## config.mk

```make
export PLATFORM = ihp-sg13g2
export DESIGN_NAME = mem_port_arbiter_flat
export DESIGN_NICKNAME = d
export VERILOG_FILES = /design/src/rtl/mem_port_arbiter_if.sv /design/src/rtl/mem_port_arbiter.sv /design/src/flat_wrapper.sv
export SDC_FILE = /design/constraint.sdc
export NUM_CORES = 1
export LEC_CHECK = 0
export ABC_AREA = 1
export ABC_CLOCK_PERIOD_IN_PS = 800
export BUFFER_PORTS_ARGS = -buffer_cell sg13g2_buf_2
export CAP_MARGIN = 15
export CORE_MARGIN = 22
export CORE_UTILIZATION = 45
export CTS_CLUSTER_SIZE = 6
export DETAILED_ROUTE_END_ITERATION = 6
export PLACE_DENSITY_LB_ADDON = 0.1
export SYNTH_ARGS = -nofsm -noshare
export SYNTH_HDL_FRONTEND = slang
export SYNTH_SLANG_ARGS = --single-unit
```

## constraint.sdc

```tcl
create_clock -name clk -period 0.8 [get_ports clk]
set_input_delay 0.08 -clock clk [delete_from_list [all_inputs] [get_ports clk]]
set_output_delay 0.08 -clock clk [all_outputs]
set_load 0.01 [all_outputs]
```

## src/rtl/mem_port_arbiter_if.sv

```systemverilog
// Signal bundle tying the data-memory arbiter to the core path, the user read port and the memory.
// The slave view belongs to the arbiter; the master view to the requesters and the memory array.
interface mem_port_arbiter_if #(
    parameter int AW = 6,
    parameter int DW = 16
);
    logic          core_req;
    logic          core_we;
    logic [AW-1:0] core_addr;
    logic [DW-1:0] core_wdata;
    logic          core_ack;
    logic [DW-1:0] core_rdata;
    logic          usr_req;
    logic [AW-1:0] usr_addr;
    logic          usr_ack;
    logic [DW-1:0] usr_rdata;
    logic          stall;
    logic          mem_en;
    logic          mem_we;
    logic [AW-1:0] mem_addr;
    logic [DW-1:0] mem_wdata;
    logic [DW-1:0] mem_rdata;

    modport slave (
        input  core_req, core_we, core_addr, core_wdata, usr_req, usr_addr, mem_rdata,
        output core_ack, core_rdata, usr_ack, usr_rdata, stall,
        output mem_en, mem_we, mem_addr, mem_wdata
    );

    modport master (
        output core_req, core_we, core_addr, core_wdata, usr_req, usr_addr, mem_rdata,
        input  core_ack, core_rdata, usr_ack, usr_rdata, stall,
        input  mem_en, mem_we, mem_addr, mem_wdata
    );
endinterface

```

## src/rtl/mem_port_arbiter.sv

```systemverilog
// Single-port data memory arbiter: core has priority, an aging counter guarantees the user port progress.
// Optional grant statistics are enabled by defining ARB_STATS_EN.
module mem_port_arbiter #(
    parameter int AW       = 6,
    parameter int DW       = 16,
    parameter int MAX_WAIT = 4
) (
    input  logic              clk,
    input  logic              rst,
    mem_port_arbiter_if.slave bus
`ifdef ARB_STATS_EN
    ,
    output logic [15:0]       core_gnt_cnt,
    output logic [15:0]       usr_gnt_cnt
`endif
);

    localparam int WW = (MAX_WAIT > 0) ? $clog2(MAX_WAIT + 1) : 1;
    localparam logic [WW-1:0] WAIT_LIM = WW'(MAX_WAIT);

    typedef enum logic [2:0] {
        IDLE,
        ISSUE_C,
        ISSUE_U,
        RESP_C,
        RESP_U
    } state_t;

    state_t        state;
    state_t        next_state;
    logic          grant_core;
    logic          grant_usr;
    logic          mem_en;
    logic          mem_we;
    logic          lat_we;
    logic [AW-1:0] lat_addr;
    logic [DW-1:0] lat_wdata;
    logic [WW-1:0] wait_cnt;
    logic          core_ack;
    logic          usr_ack;
    logic [DW-1:0] core_rdata;
    logic [DW-1:0] usr_rdata;
    logic          usr_owned;

    always_ff @(posedge clk or negedge rst) begin
        if (!rst) begin
            state <= IDLE;
        end else begin
            state <= next_state;
        end
    end

    // Arbitration happens only in IDLE; an access in flight always runs to completion.
    always_comb begin
        next_state = state;
        grant_core = 1'b0;
        grant_usr  = 1'b0;
        mem_en     = 1'b0;
        mem_we     = 1'b0;
        case (state)
            IDLE: begin
                if (bus.core_req && (!bus.usr_req || (wait_cnt < WAIT_LIM))) begin
                    grant_core = 1'b1;
                    next_state = ISSUE_C;
                end else if (bus.usr_req) begin
                    grant_usr  = 1'b1;
                    next_state = ISSUE_U;
                end
            end
            ISSUE_C: begin
                mem_en     = 1'b1;
                mem_we     = lat_we;
                next_state = RESP_C;
            end
            ISSUE_U: begin
                mem_en     = 1'b1;
                next_state = RESP_U;
            end
            RESP_C:  next_state = IDLE;
            RESP_U:  next_state = IDLE;
            default: next_state = IDLE;
        endcase
    end

    assign usr_owned = (state == ISSUE_U) || (state == RESP_U);

    always_ff @(posedge clk or negedge rst) begin
        if (!rst) begin
            lat_we     <= 1'b0;
            core_ack   <= 1'b0;
            usr_ack    <= 1'b0;
            core_rdata <= '0;
            usr_rdata  <= '0;
            wait_cnt   <= '0;
        end else begin
            if (grant_core) begin
                lat_we <= bus.core_we;
            end else if (grant_usr) begin
                lat_we <= 1'b0;
            end
            core_ack <= (state == RESP_C);
            usr_ack  <= (state == RESP_U);
            if ((state == RESP_C) && !lat_we) begin
                core_rdata <= bus.mem_rdata;
            end
            if (state == RESP_U) begin
                usr_rdata <= bus.mem_rdata;
            end
            // Age the user request only while someone else holds the memory.
            if (grant_usr) begin
                wait_cnt <= '0;
            end else if (bus.usr_req && !usr_owned && (wait_cnt < WAIT_LIM)) begin
                wait_cnt <= wait_cnt + WW'(1);
            end
        end
    end

    always_ff @(posedge clk) begin
        if (grant_core) begin
            lat_addr  <= bus.core_addr;
            lat_wdata <= bus.core_wdata;
        end else if (grant_usr) begin
            lat_addr  <= bus.usr_addr;
        end
    end

    assign bus.mem_en     = mem_en;
    assign bus.mem_we     = mem_we;
    assign bus.mem_addr   = lat_addr;
    assign bus.mem_wdata  = lat_wdata;
    assign bus.core_ack   = core_ack;
    assign bus.usr_ack    = usr_ack;
    assign bus.core_rdata = core_rdata;
    assign bus.usr_rdata  = usr_rdata;
    assign bus.stall      = bus.core_req & ~core_ack;

`ifdef ARB_STATS_EN
    always_ff @(posedge clk or negedge rst) begin
        if (!rst) begin
            core_gnt_cnt <= '0;
            usr_gnt_cnt  <= '0;
        end else begin
            if (grant_core) begin
                core_gnt_cnt <= core_gnt_cnt + 16'd1;
            end
            if (grant_usr) begin
                usr_gnt_cnt <= usr_gnt_cnt + 16'd1;
            end
        end
    end
`endif

endmodule

```

## src/flat_wrapper.sv

```systemverilog
// flat-port wrapper written by rule: the top's interface ports become plain ports
module mem_port_arbiter_flat 
#(
    parameter int AW       = 6,
    parameter int DW       = 16,
    parameter int MAX_WAIT = 4
)
  (clk, rst, bus_core_req, bus_core_we, bus_core_addr, bus_core_wdata, bus_usr_req, bus_usr_addr, bus_mem_rdata, bus_core_ack, bus_core_rdata, bus_usr_ack, bus_usr_rdata, bus_stall, bus_mem_en, bus_mem_we, bus_mem_addr, bus_mem_wdata);
  mem_port_arbiter_if #(.AW(AW), .DW(DW)) bus_i ();
  input  logic clk;
  input  logic rst;
  input wire logic [$bits(bus_i.core_req)-1:0] bus_core_req;
  input wire logic [$bits(bus_i.core_we)-1:0] bus_core_we;
  input wire logic [$bits(bus_i.core_addr)-1:0] bus_core_addr;
  input wire logic [$bits(bus_i.core_wdata)-1:0] bus_core_wdata;
  input wire logic [$bits(bus_i.usr_req)-1:0] bus_usr_req;
  input wire logic [$bits(bus_i.usr_addr)-1:0] bus_usr_addr;
  input wire logic [$bits(bus_i.mem_rdata)-1:0] bus_mem_rdata;
  output wire logic [$bits(bus_i.core_ack)-1:0] bus_core_ack;
  output wire logic [$bits(bus_i.core_rdata)-1:0] bus_core_rdata;
  output wire logic [$bits(bus_i.usr_ack)-1:0] bus_usr_ack;
  output wire logic [$bits(bus_i.usr_rdata)-1:0] bus_usr_rdata;
  output wire logic [$bits(bus_i.stall)-1:0] bus_stall;
  output wire logic [$bits(bus_i.mem_en)-1:0] bus_mem_en;
  output wire logic [$bits(bus_i.mem_we)-1:0] bus_mem_we;
  output wire logic [$bits(bus_i.mem_addr)-1:0] bus_mem_addr;
  output wire logic [$bits(bus_i.mem_wdata)-1:0] bus_mem_wdata;
  assign bus_i.core_req = bus_core_req;
  assign bus_i.core_we = bus_core_we;
  assign bus_i.core_addr = bus_core_addr;
  assign bus_i.core_wdata = bus_core_wdata;
  assign bus_i.usr_req = bus_usr_req;
  assign bus_i.usr_addr = bus_usr_addr;
  assign bus_i.mem_rdata = bus_mem_rdata;
  assign bus_core_ack = bus_i.core_ack;
  assign bus_core_rdata = bus_i.core_rdata;
  assign bus_usr_ack = bus_i.usr_ack;
  assign bus_usr_rdata = bus_i.usr_rdata;
  assign bus_stall = bus_i.stall;
  assign bus_mem_en = bus_i.mem_en;
  assign bus_mem_we = bus_i.mem_we;
  assign bus_mem_addr = bus_i.mem_addr;
  assign bus_mem_wdata = bus_i.mem_wdata;
  mem_port_arbiter #(.AW(AW), .DW(DW), .MAX_WAIT(MAX_WAIT)) u_core (.clk(clk), .rst(rst), .bus(bus_i));
endmodule
```

# --- Yosys cells after proc, flatten, opt, wreduce, memory -nomap -nowiden ---
# Index checks and enable logic that the tools add are counted.
totals:
  output_inout_bits: 59
  reg_bits: 63
  elab_cells: 47
op_classes:
  n_bitwise: 2
  n_eq_ne: 5
  add_sub_neg: 1
  order_cmp: 1
  mux: 16
  reduce_logical: 13
ops:
  columns: ["op", "n"]
  rows:
  - ["$mux 3", 4]
  - ["$mux 6", 2]
  - ["$mux 1", 9]
  - ["$pmux 3 s3", 1]
  - ["$eq 3x2->1 const B", 2]
  - ["$logic_and 1x1->1", 4]
  - ["$reduce_bool 2->1", 2]
  - ["$add 3x1->3 const B", 1]
  - ["$eq 3x1->1 const B", 1]
  - ["$eq 3x3->1 const B", 1]
  - ["$logic_not 1->1", 3]
  - ["$logic_not 3->1", 1]
  - ["$lt 3x3->1 const B", 1]
  - ["$ne 3x2->1 const B", 1]
  - ["$logic_or 1x1->1", 2]
  - ["$reduce_or 2->1", 1]
  - ["$and 1x1->1", 1]
  - ["$not 1->1", 1]

# --- Longest topological paths before layout ---
# Gate-level depths: netlist of run 1.
depth:
  depth_word: 7
  ltp_mapped: 7
  depth_no_buf: 7

# --- Least setup slack after synthesis of run 1 ---
# Ideal clock, no wire load.
synth_timing:
  path_kind: "register to register"
  startpoint: "reg u_core.state[0]"
  endpoint: "reg u_core.lat_wdata[10] (netlist: u_core.bus.mem_wdata[10])"
  t_arrival_ns: 0.794
  stages_incl_launch_ff: 6
  setup_ns: 0.122
  path_slack_ns: -0.116
  path_buffers: 1
  synth_period_minus_slack_ns: 0.916
  path_cell_list: "dfrbpq_1 -> nor2_2 -> nand2_2 -> nor2_2 -> buf_8 -> mux2_1"
synth_between:
  elab_chain_cells: 2
synth_rtl:
  columns: ["element", "line", "text"]
  rows:
  - ["from (decl)", "mem_port_arbiter.sv:29", "state_t state;"]
  - ["from (signal assigned)", "mem_port_arbiter.sv:49", "state <= next_state;"]
  - ["$logic_not 3->1", "mem_port_arbiter.sv:60", "case (state)"]
  - ["$mux 1", "mem_port_arbiter.sv:60", null]
  - ["to (signal assigned)", "mem_port_arbiter.sv:121", "lat_wdata <= bus.core_wdata;"]
  - ["to (decl)", "mem_port_arbiter.sv:37", "logic [DW-1:0] lat_wdata;"]
# Every way passes these cells.
# A chain may end at the register's enable or synchronous reset.

# --- Final worst setup path of run 1 ---
layout_timing:
  startpoint: "reg u_core.state[1]"
  endpoint: "out bus_mem_we"
layout_between:
  elab_chain_cells: 2
layout_rtl:
  columns: ["element", "line", "text"]
  rows:
  - ["$eq 3x1->1", "mem_port_arbiter.sv:60", null]
  - ["$mux 1", "mem_port_arbiter.sv:60", null]
  - ["to (decl)", "flat_wrapper.sv:25", "output wire logic [$bits(bus_i.mem_we)-1:0] bus_mem_we;"]
# Every way passes these cells.

==> results of run 1 <==
[registers in the layout, indices dropped and copies added, names as in the netlist]
signal / cells
u_core.lat_we: 1
u_core.bus.mem_wdata: 16
u_core.bus.mem_addr: 6
u_core.bus.usr_rdata: 16
u_core.bus.usr_ack: 1
u_core.wait_cnt: 3
u_core.state: 3
u_core.bus.core_rdata: 16
u_core.bus.core_ack: 1
[worst reg2reg max path, delay by kind of cell (launching register included)]
kind          cells  stage delay, ns
buf+inv           2            0.22
simple gates      3            0.28
flops             1            0.19
mux               1            0.17
[Yosys cell counts]
master / count / share of area [%]
sg13g2_xor2_1: 1 / 0.30
sg13g2_nand3_1: 19 / 3.6
sg13g2_inv_1: 31 / 3.5
sg13g2_nand4_1: 1 / 0.23
sg13g2_nor2_1: 8 / 1.2
sg13g2_mux2_1: 16 / 6.1
sg13g2_a21oi_1: 2 / 0.38
sg13g2_buf_1: 4 / 0.61
sg13g2_nand2_1: 57 / 8.7
sg13g2_o21ai_1: 33 / 6.3
sg13g2_a21oi_2: 1 / 0.30
sg13g2_xnor2_1: 1 / 0.30
sg13g2_tiehi: 1 / 0.15
sg13g2_dfrbpq_1: 63 / 65
sg13g2_nand2_2: 3 / 0.68
sg13g2_nor2_2: 2 / 0.46
sg13g2_buf_2: 2 / 0.38
sg13g2_buf_8: 1 / 0.49
sg13g2_nor3_2: 2 / 0.68
sg13g2_nand2b_1: 6 / 1.1
[per-layer routing]
layer | GRT usage (%) | wire length (um) | up-vias
Metal1 | - | - | 1322
Metal2 | 20.0 | 6690 | 1087
Metal3 | 10.8 | 4640 | 23
Metal4 | 0.108 | 142 | 0
Metal5 | 0 | 0 | -
[worst min path at each step]
| stage | start | end | slack (ns) |
|---|---|---|---|
| global placement | bus_core_we | u_core.lat_we | 0.26 |
| global route | rst | u_core.bus.core_rdata[8] | 0.007 |
| floorplan | rst | u_core.bus.core_ack | 0.18 |
| finish | rst | u_core.bus.core_rdata[8] | 0.02 |
| detailed placement | bus_core_we | u_core.lat_we | 0.26 |
| CTS | bus_usr_addr[5] | u_core.bus.mem_addr[5] | 0.005 |
[placed cells by master (no fill, tap or decap), types with 16 or more instances in the layout]
cell and n:
sg13g2_tiehi 22, sg13g2_nand2_1 53, sg13g2_mux2_1 16, sg13g2_dlygate4sd3_1 39, sg13g2_buf_1 36, sg13g2_inv_1 29, sg13g2_nand3_1 19, sg13g2_buf_8 25
sg13g2_dfrbpq_1 59, sg13g2_buf_2 121, sg13g2_o21ai_1 33
[through the flow]
step                setup slack, ns  power (mW)  cells  TNS [ns]  hold slack [ns]
CTS                          -0.223        13.8    496     -8.46          0.00473
global route                 -0.283        14.5    498    -11.82          0.00718
floorplan                    -0.104        8.74    275     -1.09            0.177
global placement            -0.0736        10.7    417     -2.03            0.255
finish                       -0.192        13.8    498     -8.21           0.0182
detailed placement           -0.123        10.8    417     -3.55            0.260
[final cells by class]
| cell class | instances | area share, % |
|---|---|---|
| Clock buffer | 31 | 6.48 |
| Tie cell | 22 | 2.10 |
| Clock inverter | 1 | 0.0715 |
| Inverter | 31 | 2.34 |
| Sequential cell | 63 | 40.6 |
| Timing Repair Buffer | 198 | 29.0 |
| Multi-Input combinational cell | 152 | 19.4 |
[report_power, final]
group          internal (mW)  switching, mW
Combinational           2.20           2.01
Sequential              6.42          0.526
Clock                   1.70          0.920
[logic make-up after synthesis]
group,count (synthesis),synth area share [%]
buffers and inverters,38,5.01
and+or+nand+nor,98,16.7
AOI/OAI and AO/OA,36,6.94
DFF,63,64.6
muxes,16,6.07
other,1,0.152
xor gates and xnor gates,2,0.607
[repair_timing]
action                     4_1_cts  5_1_grt
hold endpoints to repair        54        1
gates resized for setup         13       10
pin swaps                        3        8
cloned                           0        0
setup buffers                    9        7
hold buffers                    38        1
setup endpoints to repair       59       63
==> impl_metrics.py, run 1 <==
metrics = {
    "logic_synthesis": {
        "synth-warning-count": 1,
        "seq_area_frac_synth_pct": 64.6,
        "netlist_instances": 254,
        "ys_types": 20,
        "synthesis.area_mm2": 0.00478,
        "flops_latches_synth": 63,
        "synthesis.area_per_instance_um2": 18.8,
    },
    "grt": {
        "grt-ovfl-total": 0,
        "global_route_wire_length_before_repair_um": 17400,
        "maximum_number_of_pins_on_one_net_before_global_route_repair": 17,
        "track_usage_pct": 7.44,
        "antenna_found_initial": 0,
        "first_global_vias": 2509,
    },
    "clock_tree": {
        "cts.sink_count": 63,
        "cts-htree-levels": 4,
        "cts_tree": "done",
        "insertion_delay_ns": 0.32,
        "cts_max_path_buffers": 2,
        "cts_root_buffer": "sg13g2_buf_4",
        "clk_pin_slew_worst_paths_ns": 0.03,
        "numCtsBuffers": 17,
    },
    "cells_and_area": {
        "combined_flip_flop_and_latch_cell_area_mm2": 0.00309,
        "antenna_cells": 0,
        "finalInstanceArea_mm2": 0.00761,
        "layout-drive-gt1-share_pct": 35.3,
        "syn2layout_area_growth_pct": 59.2,
        "finalCoreUtilization_pct": 72.6,
        "nFillCells": 462,
        "fin_nets": 534,
        "multi_input_area_mm2": 0.00148,
    },
    "timing": {
        "finalCriticalPeriod_ns": 0.992,
        "achievable-frequency_ghz": 1.01,
        "timing.final.setup_violations": 62,
        "timing.max_slew.rel_slack_pct": 92.7,
        "min_period_over_period_pct": 124,
        "rsz_0062_raised_after_global_routing": "true",
        "final_hold_viol_count": 0,
        "finalMaxSlewViolations": 0,
        "tightest_slew_ns": 0.184,
        "clock-skew-final_ns": 0.00371,
        "timing.final.ws_setup_ns": -0.192,
        "max_fanout_violation_count": 1,
    },
    "critical_path": {
        "regToRegSetupSlack_ns": -0.18,
        "startpoint": "u_core.state[1]",
        "critPathKind": "flip-flop to primary output",
        "worst-endpoint-required_ns": 0.72,
        "cp-endpoint": "bus_mem_we",
        "crit-reg2reg-launch": "u_core.state[1]",
        "crit_path_end_kind": "primary output",
        "cp.buffers_inverters": 3,
        "crit_fanout": 3,
        "critical_path.top_delay_family": "simple AND/OR/NAND/NOR gates",
        "reg2regPathDepth": 6,
        "cp_slowest_cell": "sg13g2_dfrbpq_2",
        "critical_path_arrival_ns": 0.91,
        "worstReg2RegEnd": "u_core.bus.mem_wdata[15]",
        "start_kind": "flip-flop",
        "critical_path_depth": 5,
        "cpPeakStageDelay_ns": 0.19,
        "worstPathCellList": "inv_4, buf_1, nand3_1, nor2_1, buf_2",
    },
    "placement": {
        "place_area_mm2": 0.00629,
        "gp_congestion": 0.582,
        "post-dp-hpwl_um": 8230,
        "portBuffers": 107,
    },
    "job": {
        "timing.max_cap.violations": 0,
    },
    "floorplan": {
        "start_util_pct": 45.6,
        "die_w_um": 147,
        "fp.coreArea_mm2": 0.0105,
        "dieArea_mm2": 0.0216,
        "num_tap_cells": 0,
        "i_o_pin_cnt": 108,
        "chipHeight_um": 147,
        "row_count": 27,
    },
    "outcome": {
        "status": "finished, violations left",
        "failed_checks": "max-fanout violations, negative setup slack",
    },
    "drt": {
        "detailedRoute.firstIterationViolations": 80,
        "via_density_per_instance": 4.88,
        "drt-total-wl_um": 11500,
        "detailedRoute.firstPassIterationCount": 5,
        "drt-wirelength-per-cell_um": 23.0,
        "drt_drc_violations_left": 0,
        "route.vias.total": 2432,
        "ant_nets": 0,
    },
    "power_and_ir_drop": {
        "cellLeakagePower_nw": 247,
        "power_density_mw_per_mm2": 1810,
        "power.ir.vdd_worst_mv": 16.8,
    },
    "hold_path": {
        "worstHoldPathType": "input port to asynchronous set/reset pin",
    },
}
Power figures use the tool's default switching activity.
==> run 2, diff against run 1 <==
CELL_PAD_IN_SITES_DETAIL_PLACEMENT = 2   (was not set)
CELL_PAD_IN_SITES_GLOBAL_PLACEMENT = 2   (was not set)
CORE_UTILIZATION = 29   (was 45)
CTS_BUF_LIST = sg13g2_buf_8   (was not set)
==> impl_metrics.py, run 2 (synthesis gave the netlist of run 1 again) <==
metrics = {
    "cells_and_area": {
        "layout-drive-gt1-share_pct": 40.2,
        "layout_common_cells": "120 x sg13g2_buf_2, 59 x sg13g2_dfrbpq_1, 46 x sg13g2_nand2_1",
        "finalInstanceArea_mm2": 0.00727,
        "syn2layout_area_growth_pct": 52.1,
        "fin_cells": 465,
        "nFillCells": 1052,
        "fin_nets": 501,
        "antenna_cells": 0,
        "mostFrequentLayoutCell": "sg13g2_buf_2",
    },
    "floorplan": {
        "dieArea_mm2": 0.0297,
        "i_o_pin_cnt": 108,
        "die_w_um": 172,
        "row_count": 33,
        "fp.coreArea_mm2": 0.0160,
        "start_util_pct": 29.9,
        "chipHeight_um": 172,
        "num_tap_cells": 0,
    },
    "clock_tree": {
        "numCtsBuffers": 17,
        "cts_root_buffer": "sg13g2_buf_8",
        "ctsHoldBuffers": 0,
        "clk_pin_slew_worst_paths_ns": 0.03,
        "insertion_delay_ns": 0.22,
        "cts_tree": "done",
        "cts.sink_count": 63,
        "cts_max_path_buffers": 2,
        "cts-htree-levels": 4,
    },
    "timing": {
        "timing.max_slew.rel_slack_pct": 90.0,
        "max_fanout_violation_count": 1,
        "final_hold_viol_count": 0,
        "finalMaxSlewViolations": 0,
        "clock-skew-final_ns": 0.00441,
        "timing.final.setup_violations": 61,
        "min_period_over_period_pct": 121,
        "tightest_slew_ns": 0.251,
        "rsz_0062_raised_after_global_routing": "true",
        "finalCriticalPeriod_ns": 0.964,
        "timing.final.ws_setup_ns": -0.164,
        "totalNegativeSetupSlack_ns": -6.28,
        "achievable-frequency_ghz": 1.04,
    },
    "critical_path": {
        "worstPathCellList": "buf_2, buf_2, nor2_2, nand2_2, buf_2, nand2_2, buf_8",
        "cp_slowest_cell": "sg13g2_dfrbpq_2",
        "critical_path.most_common_cell": "sg13g2_buf_2",
        "start_kind": "flip-flop",
        "critPathKind": "flip-flop to primary output",
        "critical_path_arrival_ns": 0.88,
        "crit-reg2reg-launch": "u_core.state[2]",
        "crit_path_end_kind": "primary output",
        "startpoint": "u_core.state[2]",
        "cpPeakStageDelay_ns": 0.19,
        "worst-endpoint-required_ns": 0.72,
        "crit_fanout": 3,
    },
    "grt": {
        "global_route_wire_length_before_repair_um": 18600,
        "grt-ovfl-total": 0,
        "track_usage_pct": 5.90,
        "antenna_found_initial": 0,
        "first_global_vias": 2653,
        "maximum_number_of_pins_on_one_net_before_global_route_repair": 17,
    },
    "power_and_ir_drop": {
        "power.ir.vdd_worst_mv": 71.6,
        "cellLeakagePower_nw": 584,
        "power_density_mw_per_mm2": 1950,
        "finalPower_mw": 14.2,
    },
    "outcome": {
        "failed_checks": "max-fanout violations, negative setup slack",
        "status": "finished, violations left",
    },
    "job": {
        "timing.max_cap.violations": 0,
    },
    "drt": {
        "ant_nets": 0,
        "via_density_per_instance": 4.86,
        "drt-wirelength-per-cell_um": 27.4,
        "detailedRoute.firstPassIterationCount": 4,
        "route.vias.total": 2262,
        "drt-total-wl_um": 12700,
        "detailedRoute.firstIterationViolations": 40,
        "drt_drc_violations_left": 0,
    },
    "placement": {
        "place_area_mm2": 0.00625,
        "gp_congestion": 0.527,
        "post-dp-hpwl_um": 9760,
        "placed_cells": 414,
        "portBuffers": 107,
    },
    "hold_path": {
        "worstHoldPathType": "input port to flip-flop",
        "timing.hold.worst.start": "bus_mem_rdata[14]",
    },
}
[run 2: changes by cell type in the layout (fill, tap and decap cells not counted), sizes merged]
cell / before / now
dlygate4sd3: 39 / 0
inv: 32 / 46
buf: 190 / 182
[run 2: timing repair]
| item | 4_1_cts | 5_1_grt |
|---|---|---|
| gates resized for setup | 11 | 44 |
| setup buffers | 9 | 10 |
| pin swaps | 6 | 17 |
| endpoints found under the setup margin | 57 | 63 |
[run 2: routing by layer]
layer | wire, um | GRT usage [%]
Metal5 | 0 | 0
Metal4 | 10 | 0
Metal3 | 5680 | 9.36
Metal2 | 7030 | 14.9
[run 2: final timing paths]
check                                            to  slack, ns  cells past startpoint
hold / removal             u_core.bus.usr_rdata[14]       0.04                      3
setup reg to reg             u_core.bus.mem_addr[4]      -0.15                      7
hold reg to reg              u_core.bus.mem_addr[3]       0.29                      2
max in group asynchronous             u_core.lat_we       0.40                      2
setup / recovery                         bus_mem_en      -0.16                      7
min in group asynchronous        u_core.bus.usr_ack       0.08                      1
[run 2: per-stage QoR]
| step | hold WS (ns) | utilization [%] | worst slack, ns |
|---|---|---|---|
| after floorplan | 0.177 | - | -0.104 |
| after global placement | 0.268 | 39.1 | -0.0467 |
| after detailed placement | 0.270 | 39.1 | -0.0801 |
| after CTS | 0.0330 | 42.8 | -0.113 |
| after global routing | 0.0263 | 45.5 | -0.244 |
| final | 0.0441 | 45.5 | -0.164 |
[run 2: where the power goes]
group          switching, mW  internal (mW)
Clock                  0.958           1.60
Sequential             0.561           6.42
Combinational           2.15           2.50
Total                   3.67           10.5
[run 2: worst max-delay path: cells and delay by family, from the launching register on]
family	cells	cell delay, ns
buffers and inverters	4	0.31
DFF	1	0.19
and+or+nand+nor	3	0.16
[run 2: layout make-up]
class | instances | area (um^2) | share of cell area (%)
inverters | 31 | 176 | 2.42
clock buffers | 17 | 401 | 5.51
multi-input cells | 152 | 1500 | 20.7
repair buffers | 165 | 1860 | 25.5
clock inverters | 15 | 81.6 | 1.12
flip-flops and latches | 63 | 3090 | 42.5
tie cells | 22 | 160 | 2.20
